### src/rtl/mm_arb_pkg.sv
// Shared types for the main-memory arbiter: FSM states, port owner and the
// line-offset helper used to build word addresses.
package mm_arb_pkg;

    typedef enum logic [1:0] {
        IDLE  = 2'd0,
        GRANT = 2'd1,
        BURST = 2'd2,
        DONE  = 2'd3
    } arb_state_t;

    typedef enum logic {
        OWN_IMEM = 1'b0,
        OWN_DMEM = 1'b1
    } owner_t;

    // Number of low address bits covered by one cache line.
    function automatic int line_offset(input int words_per_line, input int data_width);
        return $clog2(words_per_line) + $clog2(data_width / 8);
    endfunction

endpackage

### src/rtl/burst_counter.sv
// Word index within a line burst: cleared at grant, advanced on each
// accepted memory word, flags the final word of the line.
module burst_counter #(
    parameter int WIDTH = 3
) (
    input  logic             clk,
    input  logic             reset_n,
    input  logic             i_clear,
    input  logic             i_inc,
    output logic [WIDTH-1:0] o_count,
    output logic             o_last
);

    logic [WIDTH-1:0] r_count;

    always_ff @(posedge clk or negedge reset_n) begin
        if (!reset_n) begin
            r_count <= '0;
        end else if (i_clear) begin
            r_count <= '0;
        end else if (i_inc) begin
            r_count <= r_count + WIDTH'(1);
        end
    end

    assign o_count = r_count;
    assign o_last  = &r_count;

endmodule

### src/rtl/mm_arbiter.sv
// Round-robin arbiter for the single main-memory port shared by the I-cache
// refill path and the D-cache fill/writeback path; each grant is one line burst.
module mm_arbiter
    import mm_arb_pkg::*;
#(
    parameter int ADDR_WIDTH     = 32,
    parameter int DATA_WIDTH     = 32,
    parameter int WORDS_PER_LINE = 8
) (
    input  logic                          clk,
    input  logic                          reset_n,
    input  logic                          req_imem,
    input  logic [ADDR_WIDTH-1:0]         addr_imem,
    input  logic                          req_dmem,
    input  logic                          wr_dmem,
    input  logic [ADDR_WIDTH-1:0]         addr_dmem,
    input  logic [DATA_WIDTH-1:0]         wdata_dmem,
    input  logic                          lock_dmem,
    output logic                          gnt_imem,
    output logic                          gnt_dmem,
    output logic                          word_valid_imem,
    output logic                          word_valid_dmem,
    output logic                          done_imem,
    output logic                          done_dmem,
    output logic [$clog2(WORDS_PER_LINE)-1:0] word_idx,
    output logic [DATA_WIDTH-1:0]         rdata,
    output logic                          re_mm,
    output logic                          we_mm,
    output logic [ADDR_WIDTH-1:0]         addr_mm,
    output logic [DATA_WIDTH-1:0]         wdata_mm,
    input  logic [DATA_WIDTH-1:0]         rdata_mm,
    input  logic                          mem_valid_mm
);

    localparam int IDX_W  = $clog2(WORDS_PER_LINE);
    localparam int BYTE_W = $clog2(DATA_WIDTH / 8);
    localparam int OFFSET = line_offset(WORDS_PER_LINE, DATA_WIDTH);
    localparam logic [ADDR_WIDTH-1:0] LINE_MASK =
        ~((ADDR_WIDTH'(1) << OFFSET) - ADDR_WIDTH'(1));

    arb_state_t             r_state;
    arb_state_t             w_state_next;
    owner_t                 r_owner;
    owner_t                 w_owner_next;
    owner_t                 r_last;
    owner_t                 w_last_next;
    owner_t                 w_sel;
    logic [ADDR_WIDTH-1:0]  r_addr;
    logic [ADDR_WIDTH-1:0]  w_addr_next;
    logic                   r_wr;
    logic                   w_wr_next;
    logic                   w_cnt_clear;
    logic                   w_cnt_inc;
    logic                   w_cnt_last;
    logic                   w_busy;
    logic [ADDR_WIDTH-1:0]  w_word_addr;

    always_ff @(posedge clk or negedge reset_n) begin
        if (!reset_n) begin
            r_state <= IDLE;
            r_owner <= OWN_IMEM;
            r_last  <= OWN_DMEM;
            r_addr  <= '0;
            r_wr    <= 1'b0;
        end else begin
            r_state <= w_state_next;
            r_owner <= w_owner_next;
            r_last  <= w_last_next;
            r_addr  <= w_addr_next;
            r_wr    <= w_wr_next;
        end
    end

    assign w_cnt_inc = (r_state == BURST) && mem_valid_mm;

    burst_counter #(
        .WIDTH (IDX_W)
    ) u_burst_counter (
        .clk     (clk),
        .reset_n (reset_n),
        .i_clear (w_cnt_clear),
        .i_inc   (w_cnt_inc),
        .o_count (word_idx),
        .o_last  (w_cnt_last)
    );

    // Line base with the word index spliced in; request low bits never leak through.
    assign w_word_addr = (r_addr & LINE_MASK) | (ADDR_WIDTH'(word_idx) << BYTE_W);
    assign w_busy      = (r_state != IDLE);

    always_comb begin
        w_state_next    = r_state;
        w_owner_next    = r_owner;
        w_last_next     = r_last;
        w_addr_next     = r_addr;
        w_wr_next       = r_wr;
        w_sel           = OWN_IMEM;
        w_cnt_clear     = 1'b0;
        re_mm           = 1'b0;
        we_mm           = 1'b0;
        addr_mm         = '0;
        word_valid_imem = 1'b0;
        word_valid_dmem = 1'b0;
        done_imem       = 1'b0;
        done_dmem       = 1'b0;
        gnt_imem        = w_busy && (r_owner == OWN_IMEM);
        gnt_dmem        = w_busy && (r_owner == OWN_DMEM);

        case (r_state)
            IDLE: begin
                if (req_imem || req_dmem) begin
                    if (req_imem && req_dmem) begin
                        w_sel = (r_last == OWN_DMEM) ? OWN_IMEM : OWN_DMEM;
                    end else if (req_imem) begin
                        w_sel = OWN_IMEM;
                    end else begin
                        w_sel = OWN_DMEM;
                    end
                    w_owner_next = w_sel;
                    w_addr_next  = (w_sel == OWN_DMEM) ? addr_dmem : addr_imem;
                    w_wr_next    = (w_sel == OWN_DMEM) ? wr_dmem : 1'b0;
                    w_state_next = GRANT;
                end
            end
            GRANT: begin
                w_cnt_clear  = 1'b1;
                w_state_next = BURST;
            end
            BURST: begin
                re_mm           = !r_wr;
                we_mm           = r_wr;
                addr_mm         = w_word_addr;
                word_valid_imem = mem_valid_mm && (r_owner == OWN_IMEM);
                word_valid_dmem = mem_valid_mm && (r_owner == OWN_DMEM);
                if (mem_valid_mm && w_cnt_last) begin
                    w_state_next = DONE;
                end
            end
            DONE: begin
                done_imem   = (r_owner == OWN_IMEM);
                done_dmem   = (r_owner == OWN_DMEM);
                w_last_next = r_owner;
                // A locked D-side keeps the port, e.g. writeback then refill of the same line.
                if ((r_owner == OWN_DMEM) && lock_dmem) begin
                    w_owner_next = OWN_DMEM;
                    w_addr_next  = addr_dmem;
                    w_wr_next    = wr_dmem;
                    w_state_next = GRANT;
                end else begin
                    w_state_next = IDLE;
                end
            end
            default: begin
                w_state_next = IDLE;
            end
        endcase
    end

    assign rdata    = rdata_mm;
    assign wdata_mm = wdata_dmem;

endmodule

### config.mk
export PLATFORM = ihp-sg13g2
export DESIGN_NAME = mm_arbiter
export DESIGN_NICKNAME = d
export VERILOG_FILES = /design/src/rtl/mm_arb_pkg.sv /design/src/rtl/burst_counter.sv /design/src/rtl/mm_arbiter.sv
export SDC_FILE = /design/constraint.sdc
export NUM_CORES = 1
export LEC_CHECK = 0
export ABC_AREA = 1
export BUFFER_PORTS_ARGS = -buffer_cell sg13g2_buf_2
export CAP_MARGIN = 20
export CELL_PAD_IN_SITES_DETAIL_PLACEMENT = 2
export CELL_PAD_IN_SITES_GLOBAL_PLACEMENT = 2
export CORE_ASPECT_RATIO = 0.5
export CORE_MARGIN = 24
export CORE_UTILIZATION = 22
export CTS_CLUSTER_DIAMETER = 40
export DETAILED_ROUTE_END_ITERATION = 10
export PLACE_DENSITY = 0.95
export SYNTH_ARGS = -nofsm -noshare
export SYNTH_HDL_FRONTEND = slang
export SYNTH_SLANG_ARGS = --single-unit
### constraint.sdc
create_clock -name clk -period 2.1 [get_ports clk]
set_clock_uncertainty 0.2 [all_clocks]
set_input_delay 0.315 -clock clk [delete_from_list [all_inputs] [get_ports clk]]
set_output_delay 0.315 -clock clk [all_outputs]
set_load 0.005 [all_outputs]
# Yosys cells after proc, flatten, opt, wreduce, memory -nomap -nowiden
# Cells that the tools add are included.
# word_totals
inputBits	135
register_bits	40
output_inout_bits	107
word_cells	62
# op_classes
bitwise_logic	2
add_sub_neg	1
reduce_logical	17
mux	30
eq_ne	6
# ops
operator	count
$mux W32	4
$pmux W32 S2	1
$or A32 B5 Y32	1
$mux W1	18
$logic_and A1 B1 Y1	8
$pmux W2 S4	1
$mux W3	2
$reduce_and A3 Y1	2
$reduce_bool A2 Y1	3
$eq A2 B2 Y1 const B	2
$mux W2	2
$ne A2 B2 Y1 const B	2
$pmux W1 S2	2
$add A3 B1 Y3 const B	1
$eq A2 B1 Y1 const B	1
$logic_not A2 Y1	1
$ne A2 B1 Y1 const B	1
$reduce_and A2 Y1	1
$logic_not A1 Y1	1
$logic_or A1 B1 Y1	1
$not A1 Y1	1

# Depth between registers and ports, before layout
# Gate-level depths: netlist of run 1.
# logic_depth
ltp_word	7
depth_mapped	9
depth_no_buf	7

# Hierarchy
# A second synthesis of run 1 with hierarchy kept.
# hier_totals
cells_unflattened	365
area_unflattened_um2	4352.7
# modules_own_cells
mod	area_per_inst_um2	n_inst	cells_each	seq_area_each_um2
mm_arbiter	4078.8	1	346	1567.6
burst_counter	274.0	1	19	147.0

# Worst setup path before layout of run 1
# No wires, ideal clock.
# synth_timing
path_type	flip-flop to output port
startpoint	register r_state[1]
endpoint	output addr_mm[10]
path_slack_ns	0.945
required_time_ns	1.585
path_buffers	1
t_arrival_ns	0.640
stages_incl_launch_ff	6
cell_sequence	dfrbpq_1 > inv_1 > nor2_2 > inv_1 > buf_1 > nor2b_1
# synth_between
elab_chain_cells	2
# synth_rtl
element	line_no	rtl
from (decl)	mm_arbiter.sv:41	arb_state_t r_state;
from (signal assigned)	mm_arbiter.sv:66	r_state <= w_state_next;
$eq A2 B2 Y1	mm_arbiter.sv:109	case (r_state)
$mux W32	mm_arbiter.sv:109	
to (decl)	mm_arbiter.sv:29	output logic [ADDR_WIDTH-1:0] addr_mm,
# No other way between the ends.

# Final worst setup path of run 1
# layout_timing
startpoint	register r_state[1]
endpoint	output we_mm
# layout_between
elab_chain_cells	2
# layout_rtl
element	line_no	rtl
$eq A2 B2 Y1	mm_arbiter.sv:109	
$mux W1	mm_arbiter.sv:109	
to (decl)	mm_arbiter.sv:28	output logic we_mm,
# No other way between the ends.

==> flow_metrics.env, run 1 <==
export IMPL_critPathArrivalTime_ns=1.35
export IMPL_start_to_end_type_of_the_worst_setup_path="reg2out"
export IMPL_route_final_wire_length_mm=15.80
export IMPL_place_congestion=0.4787
export IMPL_finalHoldViolations=0
export IMPL_post_cts_setup_driven_buffer_insertion_count=0
export IMPL_drt_initial_drc_count=156
export IMPL_core_area_um2=18730
export IMPL_grtUsagemetal4=0.001207
export IMPL_ctsHoldBuffers=0
export IMPL_slew_viol_final=0
export IMPL_synthDistinctLibCells=20
export IMPL_grt_busiest_layer="Metal2"
export IMPL_port_buffers=101
export IMPL_critPathCaptureType="primary output"
export IMPL_cts_made_buffers=9
export IMPL_number_of_antenna_violations_at_the_first_check_in_global_routing=0
export IMPL_cp_slowest_stage_delay_ns=0.24
export IMPL_cp_data_required_time_ns=1.58
export IMPL_area_growth_from_synthesis_to_layout_pct=16.02
export IMPL_drc=0
export IMPL_synth_common_cells="148 x sg13g2_nand2_1, 73 x sg13g2_buf_1, 35 x sg13g2_dfrbpq_1, 31 x sg13g2_nand3_1, 30 x sg13g2_nor2b_1"
export IMPL_syn_cell_area_um2=4338
export IMPL_report_final_setup_viol=0
export IMPL_cells_after_synth=364
export IMPL_cts_num_sinks=35
export IMPL_clock_tree_from_tritoncts="done"
export IMPL_number_of_global_route_vias_before_repair=2750
export IMPL_max_cap_viol_count=0
export IMPL_tap_cells=0
export IMPL_route_detailed_vias_per_inst=6.028
export IMPL_grt_overflow=0
export IMPL_yosysWarningCount=1
export IMPL_clock_tree_htree_level_count=3
export IMPL_grt_start_max_net_pins=9
export IMPL_cell_leakage_power_nw=868.7
export IMPL_ff2ff_path_depth=9
export IMPL_layout_min_cycle_time_ns=1.863
export IMPL_chipHeight_um=147.3
export IMPL_whs_ns=0.09347
export IMPL_initial_standard_cell_utilization_of_the_core=0.2316
export IMPL_drt_wirelength_per_cell_um=36.92
export IMPL_yosys_most_used_dff="sg13g2_dfrbpq_1"
export IMPL_synth_top_area_frac=0.3952
export IMPL_setup_total_negative_slack_ns=0
export IMPL_grt_total_usage=0.05720
export IMPL_yosysMostFrequentCell="sg13g2_nand2_1"
export IMPL_worst_hold_path_num_cells=2
export IMPL_floorplan_die_area_um2=36320
export IMPL_root_buffer="sg13g2_buf_8"
export IMPL_drt_antenna_violating_nets=0
export IMPL_floorplan_die_width_um=246.6
export IMPL_critical_path_cell_chain="inv_1, nor2_2, inv_1, buf_1, buf_1, nor2b_1, buf_2"
export IMPL_drt_pass1_iter_count=4
export IMPL_worst_pin_slew_ns=0.3521
export IMPL_floorplan_io_pins=242
export IMPL_critical_path_max_fanout=8
export IMPL_hpwlAfterDp_mm=11.21
export IMPL_status="finished clean"
export IMPL_gr_usage_metal3=0.06750
export IMPL_post_synthesis_mean_instance_area_um2=11.92
export IMPL_synth_top_cell_by_area="sg13g2_dfrbpq_1"
export IMPL_worstHoldPathType="reg2reg"
export IMPL_clk_latency_ns=0.17
export IMPL_design_final_nets=560
export IMPL_clock_tree_buffer_depth=2
export IMPL_route_vias_total=2580
export IMPL_power_per_cell_area_nw_per_um2=685.6
export IMPL_timing_max_slew_rel_slack=0.8596
export IMPL_cpMaxStageDelayCell="sg13g2_dfrbpq_1"
export IMPL_synth_seq_area_share=0.3952
export IMPL_fraction_of_final_layout_cells_sized_beyond_drive_strength_1=0.2757
export IMPL_tcrit_tclk_final=0.8873
export IMPL_grt_pass1_wl_mm=22.98
export IMPL_cts_repair_resized=0
export IMPL_ys_seq_elements=35
export IMPL_drv_fanout=0
export IMPL_diodes=0
export IMPL_grt_setup_unrepaired="false"
export IMPL_metal2_use_gr=0.1731
export IMPL_floorplan_rows=25
export IMPL_clkTransAtPathRegs_ns=0.03
export IMPL_synth_top_cells_by_area="sg13g2_dfrbpq_1 40%, sg13g2_nand2_1 25%, sg13g2_buf_1 12%"
export IMPL_worst_ir_drop_vdd_uv=8350
export IMPL_fmaxAchievable_ghz=0.5367
export IMPL_worst_setup_start_kind="flop"
==> logic make-up after synthesis <==
| family | Yosys count | synth area share |
|---|---|---|
| and+or+nand+nor | 230 | 0.4170 |
| buffers and inverters | 92 | 0.1715 |
| other | 1 | 0.001673 |
| AOI/OAI and AO/OA | 6 | 0.01464 |
| DFF | 35 | 0.3952 |
==> critical path: cells and delay by family, from the launching register on <==
kind	cells	cell delay [ns]
buffers and inverters	5	0.71
flip-flops	1	0.24
AND/OR/NAND/NOR	2	0.23
==> layout by cell type, fill, tap and decap left out, drive strengths merged <==
cell type / count
a21o: 1
and2: 1
a21oi: 2
o21ai: 3
nand2: 149
tielo: 2
nor2: 16
nand2b: 1
dfrbpq: 35
nor2b: 30
buf: 141
nand3: 31
inv: 14
nor3: 2
==> flip-flops by register name, summed over array words and instances, names as in the netlist <==
register,cells
r_wr,1
r_owner,1
r_state,2
u_burst_counter.o_count,3
r_last,1
r_addr,27
==> cell type report <==
cell class,count,area [µm²]
clock buffer,9,212.3
clock inverter,5,27.22
fill,1399,13700
inverter,9,48.99
multi-input combinational,236,1872
sequential,35,1715
tie,2,14.52
timing repair buffer,132,1143
==> report_power, final <==
part	switching [W]	internal, W
clock network	0.000210	0.000322
logic	0.000882	0.000539
registers	0.000141	0.00136
==> through the flow <==
stage               utilization  setup WS, ns  instances  area [µm²]  power, W
finish                   0.2687        0.2368        428        5033  0.003451
global route             0.2687       0.07478        428        5033  0.003654
CTS                      0.2687        0.2223        428        5033  0.003453
detailed placement       0.2559        0.4897        414        4794  0.002800
global placement         0.2559        0.5424        414        4794  0.002721
floorplan                     -        0.9447        365        4345  0.002347
==> path summary, 6_finish.rpt <==
path                       startpoint                    endpoint  slack (ns)
max reg2reg                r_state[0]                  r_addr[28]        0.40
max                        r_state[1]                       we_mm        0.24
min reg2reg                r_addr[19]                  r_addr[19]        0.09
max in group asynchronous     reset_n                  r_addr[29]        0.93
min                        r_addr[19]                  r_addr[19]        0.09
min in group asynchronous     reset_n  u_burst_counter.o_count[2]        0.16
==> layer usage <==
metal   share of wire  wire (µm)
Metal5              0          0
Metal2           0.65      10350
Metal4          0.021        334
Metal3           0.32       5117
(Power assumes the default switching activity.)
==> inputs of run 2 (changes only) <==
--- a/config.mk
+++ b/config.mk
@@ -18,4 +18,5 @@
 export PLACE_DENSITY = 0.95
 export SYNTH_ARGS = -nofsm -noshare
 export SYNTH_HDL_FRONTEND = slang
+export SYNTH_HIERARCHICAL = 1
 export SYNTH_SLANG_ARGS = --single-unit
==> run 2 against run 1 <==
Effect of this change:
- final cell count is 0.23% lower
- synthesized cell count grew 0.27%
- hold slack got worse by 0.0056 ns
- global-route usage shrank 0.82 points
- fmax increased by 7.5%
- final area barely moved
- sequential power barely moved
- combinational power hardly changed
- routed wire length fell by 13%
- first-iteration DRC count is 17% lower
- flip-flop and latch count unchanged
- critical endpoint is now addr_mm[25]
- largest cell class unchanged
==> flow_metrics.env, run 2 <==
export IMPL_status="finished clean"
export IMPL_crit_buf_inv=4
export IMPL_critPathArrivalTime_ns=1.22
export IMPL_cell_leakage_power_nw=868.6
export IMPL_yosysWarningCount=4
export IMPL_floorplan_die_width_um=246.9
export IMPL_setup_total_negative_slack_ns=0
export IMPL_fmaxAchievable_ghz=0.5771
export IMPL_ys_seq_elements=35
export IMPL_whs_ns=0.08791
export IMPL_clock_tree_htree_level_count=3
export IMPL_drt_pass1_iter_count=4
export IMPL_post_cts_setup_driven_buffer_insertion_count=0
export IMPL_report_final_setup_viol=0
export IMPL_hpwlAfterDp_mm=11.42
export IMPL_dpl_cell_area_um2=4797
export IMPL_worstHoldPathType="reg2reg"
export IMPL_place_congestion=0.4711
export IMPL_cts_made_buffers=9
export IMPL_cells_after_synth=365
export IMPL_route_final_wire_length_mm=13.70
export IMPL_synth_top_cells_by_area="sg13g2_dfrbpq_1 39%, sg13g2_nand2_1 25%, sg13g2_buf_1 13%"
export IMPL_clock_tree_from_tritoncts="done"
export IMPL_root_buffer="sg13g2_buf_8"
export IMPL_synthDistinctLibCells=20
export IMPL_clock_tree_buffer_depth=2
export IMPL_initial_standard_cell_utilization_of_the_core=0.2318
export IMPL_drv_fanout=0
export IMPL_synth_seq_area_share=0.3939
export IMPL_cp_data_required_time_ns=1.58
export IMPL_port_buffers=101
export IMPL_route_detailed_vias_per_inst=5.593
export IMPL_clk_latency_ns=0.17
export IMPL_yosysMostFrequentCell="sg13g2_nand2_1"
export IMPL_yosys_most_used_dff="sg13g2_dfrbpq_1"
export IMPL_metal2_length_mm=9.152
export IMPL_route_metal4_wl_um=377
export IMPL_grt_setup_unrepaired="false"
export IMPL_core_area_um2=18780
export IMPL_floorplan_die_area_um2=36410
export IMPL_finalHoldViolations=0
export IMPL_ctsHoldBuffers=0
export IMPL_worst_ir_drop_vdd_uv=24710
export IMPL_design_final_nets=559
export IMPL_tcrit_tclk_final=0.8252
export IMPL_cpMaxStageDelayCell="sg13g2_dfrbpq_1"
export IMPL_layout_cells_most_common_list="148 x sg13g2_nand2_1, 103 x sg13g2_buf_2, 35 x sg13g2_dfrbpq_1, 32 x sg13g2_nor2b_1, 30 x sg13g2_nand3_1"
export IMPL_fraction_of_final_layout_cells_sized_beyond_drive_strength_1=0.2763
export IMPL_grt_pass1_wl_mm=20.02
export IMPL_slew_viol_final=0
export IMPL_floorplan_rows=25
export IMPL_drt_initial_drc_count=130
export IMPL_power_per_cell_area_nw_per_um2=689.9
export IMPL_cp_slowest_stage_delay_ns=0.23
export IMPL_floorplan_io_pins=242
export IMPL_start_to_end_type_of_the_worst_setup_path="reg2out"
export IMPL_synth_top_cell_by_area="sg13g2_dfrbpq_1"
export IMPL_final_area_um2=5037
export IMPL_syn_cell_area_um2=4353
export IMPL_synth_common_cells="148 x sg13g2_nand2_1, 75 x sg13g2_buf_1, 35 x sg13g2_dfrbpq_1, 32 x sg13g2_nor2b_1, 30 x sg13g2_nand3_1"
export IMPL_critPathCaptureType="primary output"
export IMPL_timing_max_slew_rel_slack=0.9057
export IMPL_grt_total_usage=0.04903
export IMPL_route_vias_total=2388
export IMPL_metal3_wirelength_mm=4.147
export IMPL_drc=0
export IMPL_worst_setup_start_kind="flop"
export IMPL_layout_cells_most_common="sg13g2_nand2_1"
export IMPL_diodes=0
export IMPL_drt_antenna_violating_nets=0
export IMPL_number_of_antenna_violations_at_the_first_check_in_global_routing=0
export IMPL_cts_num_sinks=35
export IMPL_grt_start_max_net_pins=9
export IMPL_grt_overflow=0
export IMPL_max_cap_viol_count=0
export IMPL_critical_path_cell_chain="inv_1, nand2_1, buf_1, buf_1, nor2b_1, buf_2"
export IMPL_area_growth_from_synthesis_to_layout_pct=15.71
export IMPL_cts_repair_resized=0
export IMPL_largest_register_ffs=27
export IMPL_layout_min_cycle_time_ns=1.733
export IMPL_chipHeight_um=147.5
export IMPL_drt_wirelength_per_cell_um=32.07
export IMPL_largest_register="r_addr"
export IMPL_critical_path_max_fanout=8
export IMPL_clkTransAtPathRegs_ns=0.03
export IMPL_timing_critical_path_mode_cell="sg13g2_buf_1"
export IMPL_critical_path_top_delay_family="buffers and inverters"
export IMPL_worst_pin_slew_ns=0.2365
export IMPL_number_of_global_route_vias_before_repair=2500
export IMPL_synth_top_area_frac=0.3939
export IMPL_post_synthesis_mean_instance_area_um2=11.93
export IMPL_tap_cells=0
[run 2: metrics by stage]
| stage | worst slack, ns | power (W) | std cells | utilization |
|---|---|---|---|---|
| 2_1_floorplan | 0.8509 | 0.002460 | 366 | - |
| 3_3_place_gp | 0.5785 | 0.002889 | 413 | 0.2555 |
| 3_5_place_dp | 0.5196 | 0.002980 | 413 | 0.2555 |
| 4_1_cts | 0.3466 | 0.003529 | 427 | 0.2682 |
| 5_1_grt | 0.2321 | 0.003741 | 427 | 0.2682 |
| 6_report | 0.3672 | 0.003475 | 427 | 0.2682 |
[run 2: cells by family (layout without fill, tap and decap cells)]
| family | after synthesis | count (layout) | share of synthesized area |
|---|---|---|---|
| other cells | 1 | 2 | 0.001667 |
| xor+xnor | 1 | 1 | 0.003335 |
| simple gates | 231 | 231 | 0.4177 |
| compound gates | 5 | 5 | 0.01251 |
| buf+inv | 92 | 153 | 0.1709 |
| flops | 35 | 35 | 0.3939 |
[run 2: path summary, 6_finish.rpt]
path | from | end | slack, ns | cells after the start
max | r_state[0] | addr_mm[25] | 0.37 | 6
min | r_addr[13] | r_addr[13] | 0.09 | 2
max reg2reg | r_state[0] | r_addr[22] | 0.52 | 8
min reg2reg | r_addr[13] | r_addr[13] | 0.09 | 2
max in group asynchronous | reset_n | r_addr[24] | 1.09 | 3
min in group asynchronous | reset_n | r_addr[20] | 0.19 | 1
[run 2: routing by layer]
layer,track usage,part of all wire
Metal2,0.1514,0.67
Metal3,0.05605,0.30
Metal4,0.0002409,0.028
Metal5,0,0.0012
[run 2: worst register-to-register path: stages (launching register included)]
cell and delay [ns]:
sg13g2_dfrbpq_1 0.23, sg13g2_nand2_2 0.09, sg13g2_buf_1 0.15, sg13g2_buf_1 0.24, sg13g2_buf_1 0.24, sg13g2_nand3_1 0.12, sg13g2_nand2_1 0.06, sg13g2_nand2_1 0.06
sg13g2_nand2_1 0.06
[run 2: area by class of cell]
class,count,area (µm²)
clock inverters,5,27.22
fillers,1412,13740
flip-flops and latches,35,1715
clock buffers,9,212.3
inverters,8,43.55
tie cells,2,14.52
repair buffers,131,1138
multi-input cells,237,1887
[run 2: where the power goes]
group	internal, W	switching [W]	total, W
logic	0.000597	0.000844	0.00144
registers	0.00138	0.000135	0.00152
clock network	0.000321	0.000195	0.000517
total	0.00230	0.00117	0.00347
==> inputs of run 3 (changes only) <==
--- a/config.mk
+++ b/config.mk
@@ -12,10 +12,10 @@
 export CELL_PAD_IN_SITES_GLOBAL_PLACEMENT = 2
 export CORE_ASPECT_RATIO = 0.5
 export CORE_MARGIN = 24
-export CORE_UTILIZATION = 22
+export CORE_UTILIZATION = 20
 export CTS_CLUSTER_DIAMETER = 40
 export DETAILED_ROUTE_END_ITERATION = 10
-export PLACE_DENSITY = 0.95
+export PLACE_DENSITY = 0.93
 export SYNTH_ARGS = -nofsm -noshare
 export SYNTH_HDL_FRONTEND = slang
 export SYNTH_HIERARCHICAL = 1
==> constraint.sdc (replaced) <==
create_clock -name clk -period 1.7 [get_ports clk]
set_clock_uncertainty 0.2 [all_clocks]
set_input_delay 0.255 -clock clk [delete_from_list [all_inputs] [get_ports clk]]
set_output_delay 0.255 -clock clk [all_outputs]
set_load 0.005 [all_outputs]
==> run 3 against run 2 <==
Effect of this change:
- utilization down 2.1 points
- flip-flop and latch count stayed put
- hold slack better by 0.0021 ns
- critical path depth is the same
- highest routed layer is now Metal4
==> flow_metrics.env, run 3 (synthesis gave the netlist of run 2 again) <==
export IMPL_status="finished clean"
export IMPL_timing_max_slew_rel_slack=0.8858
export IMPL_drt_wirelength_per_cell_um=31.35
export IMPL_metal3_wirelength_mm=3.974
export IMPL_dpl_cell_area_um2=4824
export IMPL_top_layer="Metal4"
export IMPL_worst_ir_drop_vdd_uv=7055
export IMPL_power_per_cell_area_nw_per_um2=849.3
export IMPL_slew_viol_final=0
export IMPL_root_buffer="sg13g2_buf_8"
export IMPL_ff2ff_path_depth=8
export IMPL_place_congestion=0.4698
export IMPL_sink_of_the_worst_hold_path="r_addr[25]"
export IMPL_layout_min_cycle_time_ns=1.549
export IMPL_number_of_antenna_violations_at_the_first_check_in_global_routing=0
export IMPL_grt_total_usage=0.04521
export IMPL_cts_num_sinks=35
export IMPL_clock_tree_from_tritoncts="done"
export IMPL_tcrit_tclk_final=0.9110
export IMPL_utilization_after_layout=0.2474
export IMPL_cts_made_buffers=9
export IMPL_drc=0
export IMPL_critPathCaptureType="primary output"
export IMPL_sequential_cell_area_um2=1715
export IMPL_largest_register_ffs=27
export IMPL_report_final_setup_viol=0
export IMPL_chipHeight_um=152.3
export IMPL_fmaxAchievable_ghz=0.6457
export IMPL_cell_leakage_power_nw=969.5
export IMPL_drt_pass1_iter_count=4
export IMPL_design_final_nets=563
export IMPL_reg2reg_to="u_burst_counter/o_count[1]"
export IMPL_finalHoldViolations=0
export IMPL_worst_case_register_to_register_setup_slack_ns=0.31
export IMPL_worst_hold_path_num_cells=2
export IMPL_largest_register="r_addr"
export IMPL_final_area_um2=5066
export IMPL_port_buffers=101
export IMPL_area_growth_from_synthesis_to_layout_pct=16.38
export IMPL_fillers=1554
export IMPL_setup_total_negative_slack_ns=0
export IMPL_finish_cell_count_without_fillers=431
export IMPL_tap_cells=0
export IMPL_clkTransAtPathRegs_ns=0.03
export IMPL_diodes=0
export IMPL_r2r_start="r_state[0]"
export IMPL_floorplan_die_area_um2=39090
export IMPL_max_cap_viol_count=0
export IMPL_worst_setup_start_kind="flop"
export IMPL_metal2_length_mm=9.290
export IMPL_place_inst=417
export IMPL_number_of_global_route_vias_before_repair=2498
export IMPL_grt_pass1_wl_mm=19.90
export IMPL_drt_initial_drc_count=126
export IMPL_drt_antenna_violating_nets=0
export IMPL_multi_input_comb_area_um2=1887
export IMPL_layout_cells_most_common="sg13g2_nand2_1"
export IMPL_critPathArrivalTime_ns=1.09
export IMPL_layout_cells_most_common_list="148 x sg13g2_nand2_1, 103 x sg13g2_buf_2, 35 x sg13g2_dfrbpq_1, 32 x sg13g2_nor2b_1, 32 x sg13g2_buf_1"
export IMPL_fraction_of_final_layout_cells_sized_beyond_drive_strength_1=0.2738
export IMPL_critical_path_max_fanout=8
export IMPL_grt_overflow=0
export IMPL_grt_start_max_net_pins=9
export IMPL_core_area_um2=20470
export IMPL_hold_path_startpoint="r_addr[25]"
export IMPL_route_vias_total=2371
export IMPL_route_final_wire_length_mm=13.51
export IMPL_clk_latency_ns=0.17
export IMPL_clock_tree_buffer_depth=2
export IMPL_drv_fanout=0
export IMPL_floorplan_rows=26
export IMPL_cp_data_required_time_ns=1.24
export IMPL_initial_standard_cell_utilization_of_the_core=0.2126
export IMPL_start_to_end_type_of_the_worst_setup_path="reg2out"
export IMPL_grt_setup_unrepaired="false"
export IMPL_route_metal4_wl_um=246
export IMPL_floorplan_die_width_um=256.6
export IMPL_floorplan_io_pins=242
export IMPL_hpwlAfterDp_mm=11.36
export IMPL_worstHoldPathType="reg2reg"
export IMPL_route_detailed_vias_per_inst=5.501
export IMPL_clock_tree_htree_level_count=3
export IMPL_worst_pin_slew_ns=0.2862
## run 3: layout make-up
cell class / count / area share
tie cells: 2 / 0.002865
repair buffers: 135 / 0.2303
clock inverters: 5 / 0.005372
flip-flops and latches: 35 / 0.3385
multi-input cells: 237 / 0.3725
inverters: 8 / 0.008596
clock buffers: 9 / 0.04191
## run 3: power by group
part           internal (W)  total (W)  switching (W)
combinational      0.000748    0.00179        0.00104
sequential          0.00171    0.00187       0.000167
clock              0.000397   0.000641       0.000243
total               0.00285    0.00430        0.00145
## run 3: worst max-delay path, stage by stage, from the launching register on
cell             delay [ns]
sg13g2_dfrbpq_1        0.23
sg13g2_inv_1           0.07
sg13g2_nand2_1         0.11
sg13g2_buf_2           0.15
sg13g2_buf_1           0.16
sg13g2_nor2b_1         0.09
sg13g2_buf_2           0.11
## run 3: stage by stage
| stage | hold slack, ns | setup slack, ns | total power, W |
|---|---|---|---|
| 6_report | 0.08998 | 0.1513 | 0.004302 |
| 5_1_grt | 0.08396 | 0.03713 | 0.004635 |
| 4_1_cts | 0.08591 | 0.08118 | 0.004368 |
| 3_5_place_dp | 0.08470 | 0.2903 | 0.003695 |
| 3_3_place_gp | 0.07988 | 0.3351 | 0.003579 |
| 2_1_floorplan | 0.06892 | 0.4509 | 0.003039 |
## run 3: worst max path at each step
stage | startpoint | end | slack [ns] | cells after the start
global placement | r_state[0] | addr_mm[27] | 0.34 | 6
CTS | r_state[0] | addr_mm[23] | 0.08 | 6
global route | r_state[0] | addr_mm[23] | 0.04 | 6
floorplan | r_state[0] | u_burst_counter/o_count[2] | 0.45 | 8
detailed placement | r_state[0] | addr_mm[27] | 0.29 | 6
finish | r_state[0] | addr_mm[23] | 0.15 | 6
## run 3: layer usage
| metal | up-vias | GRT usage |
|---|---|---|
| Metal1 | 1210 | - |
| Metal2 | 1126 | 0.1406 |
| Metal3 | 35 | 0.05009 |
| Metal4 | 0 | 0.0001103 |
| Metal5 | - | 0 |
## run 3: repair_timing
item                                    4_1_cts  5_1_grt
hold buffers                                  0        0
setup buffers                                 0        0
resized for setup                             0        1
endpoints found under the setup margin        0        3
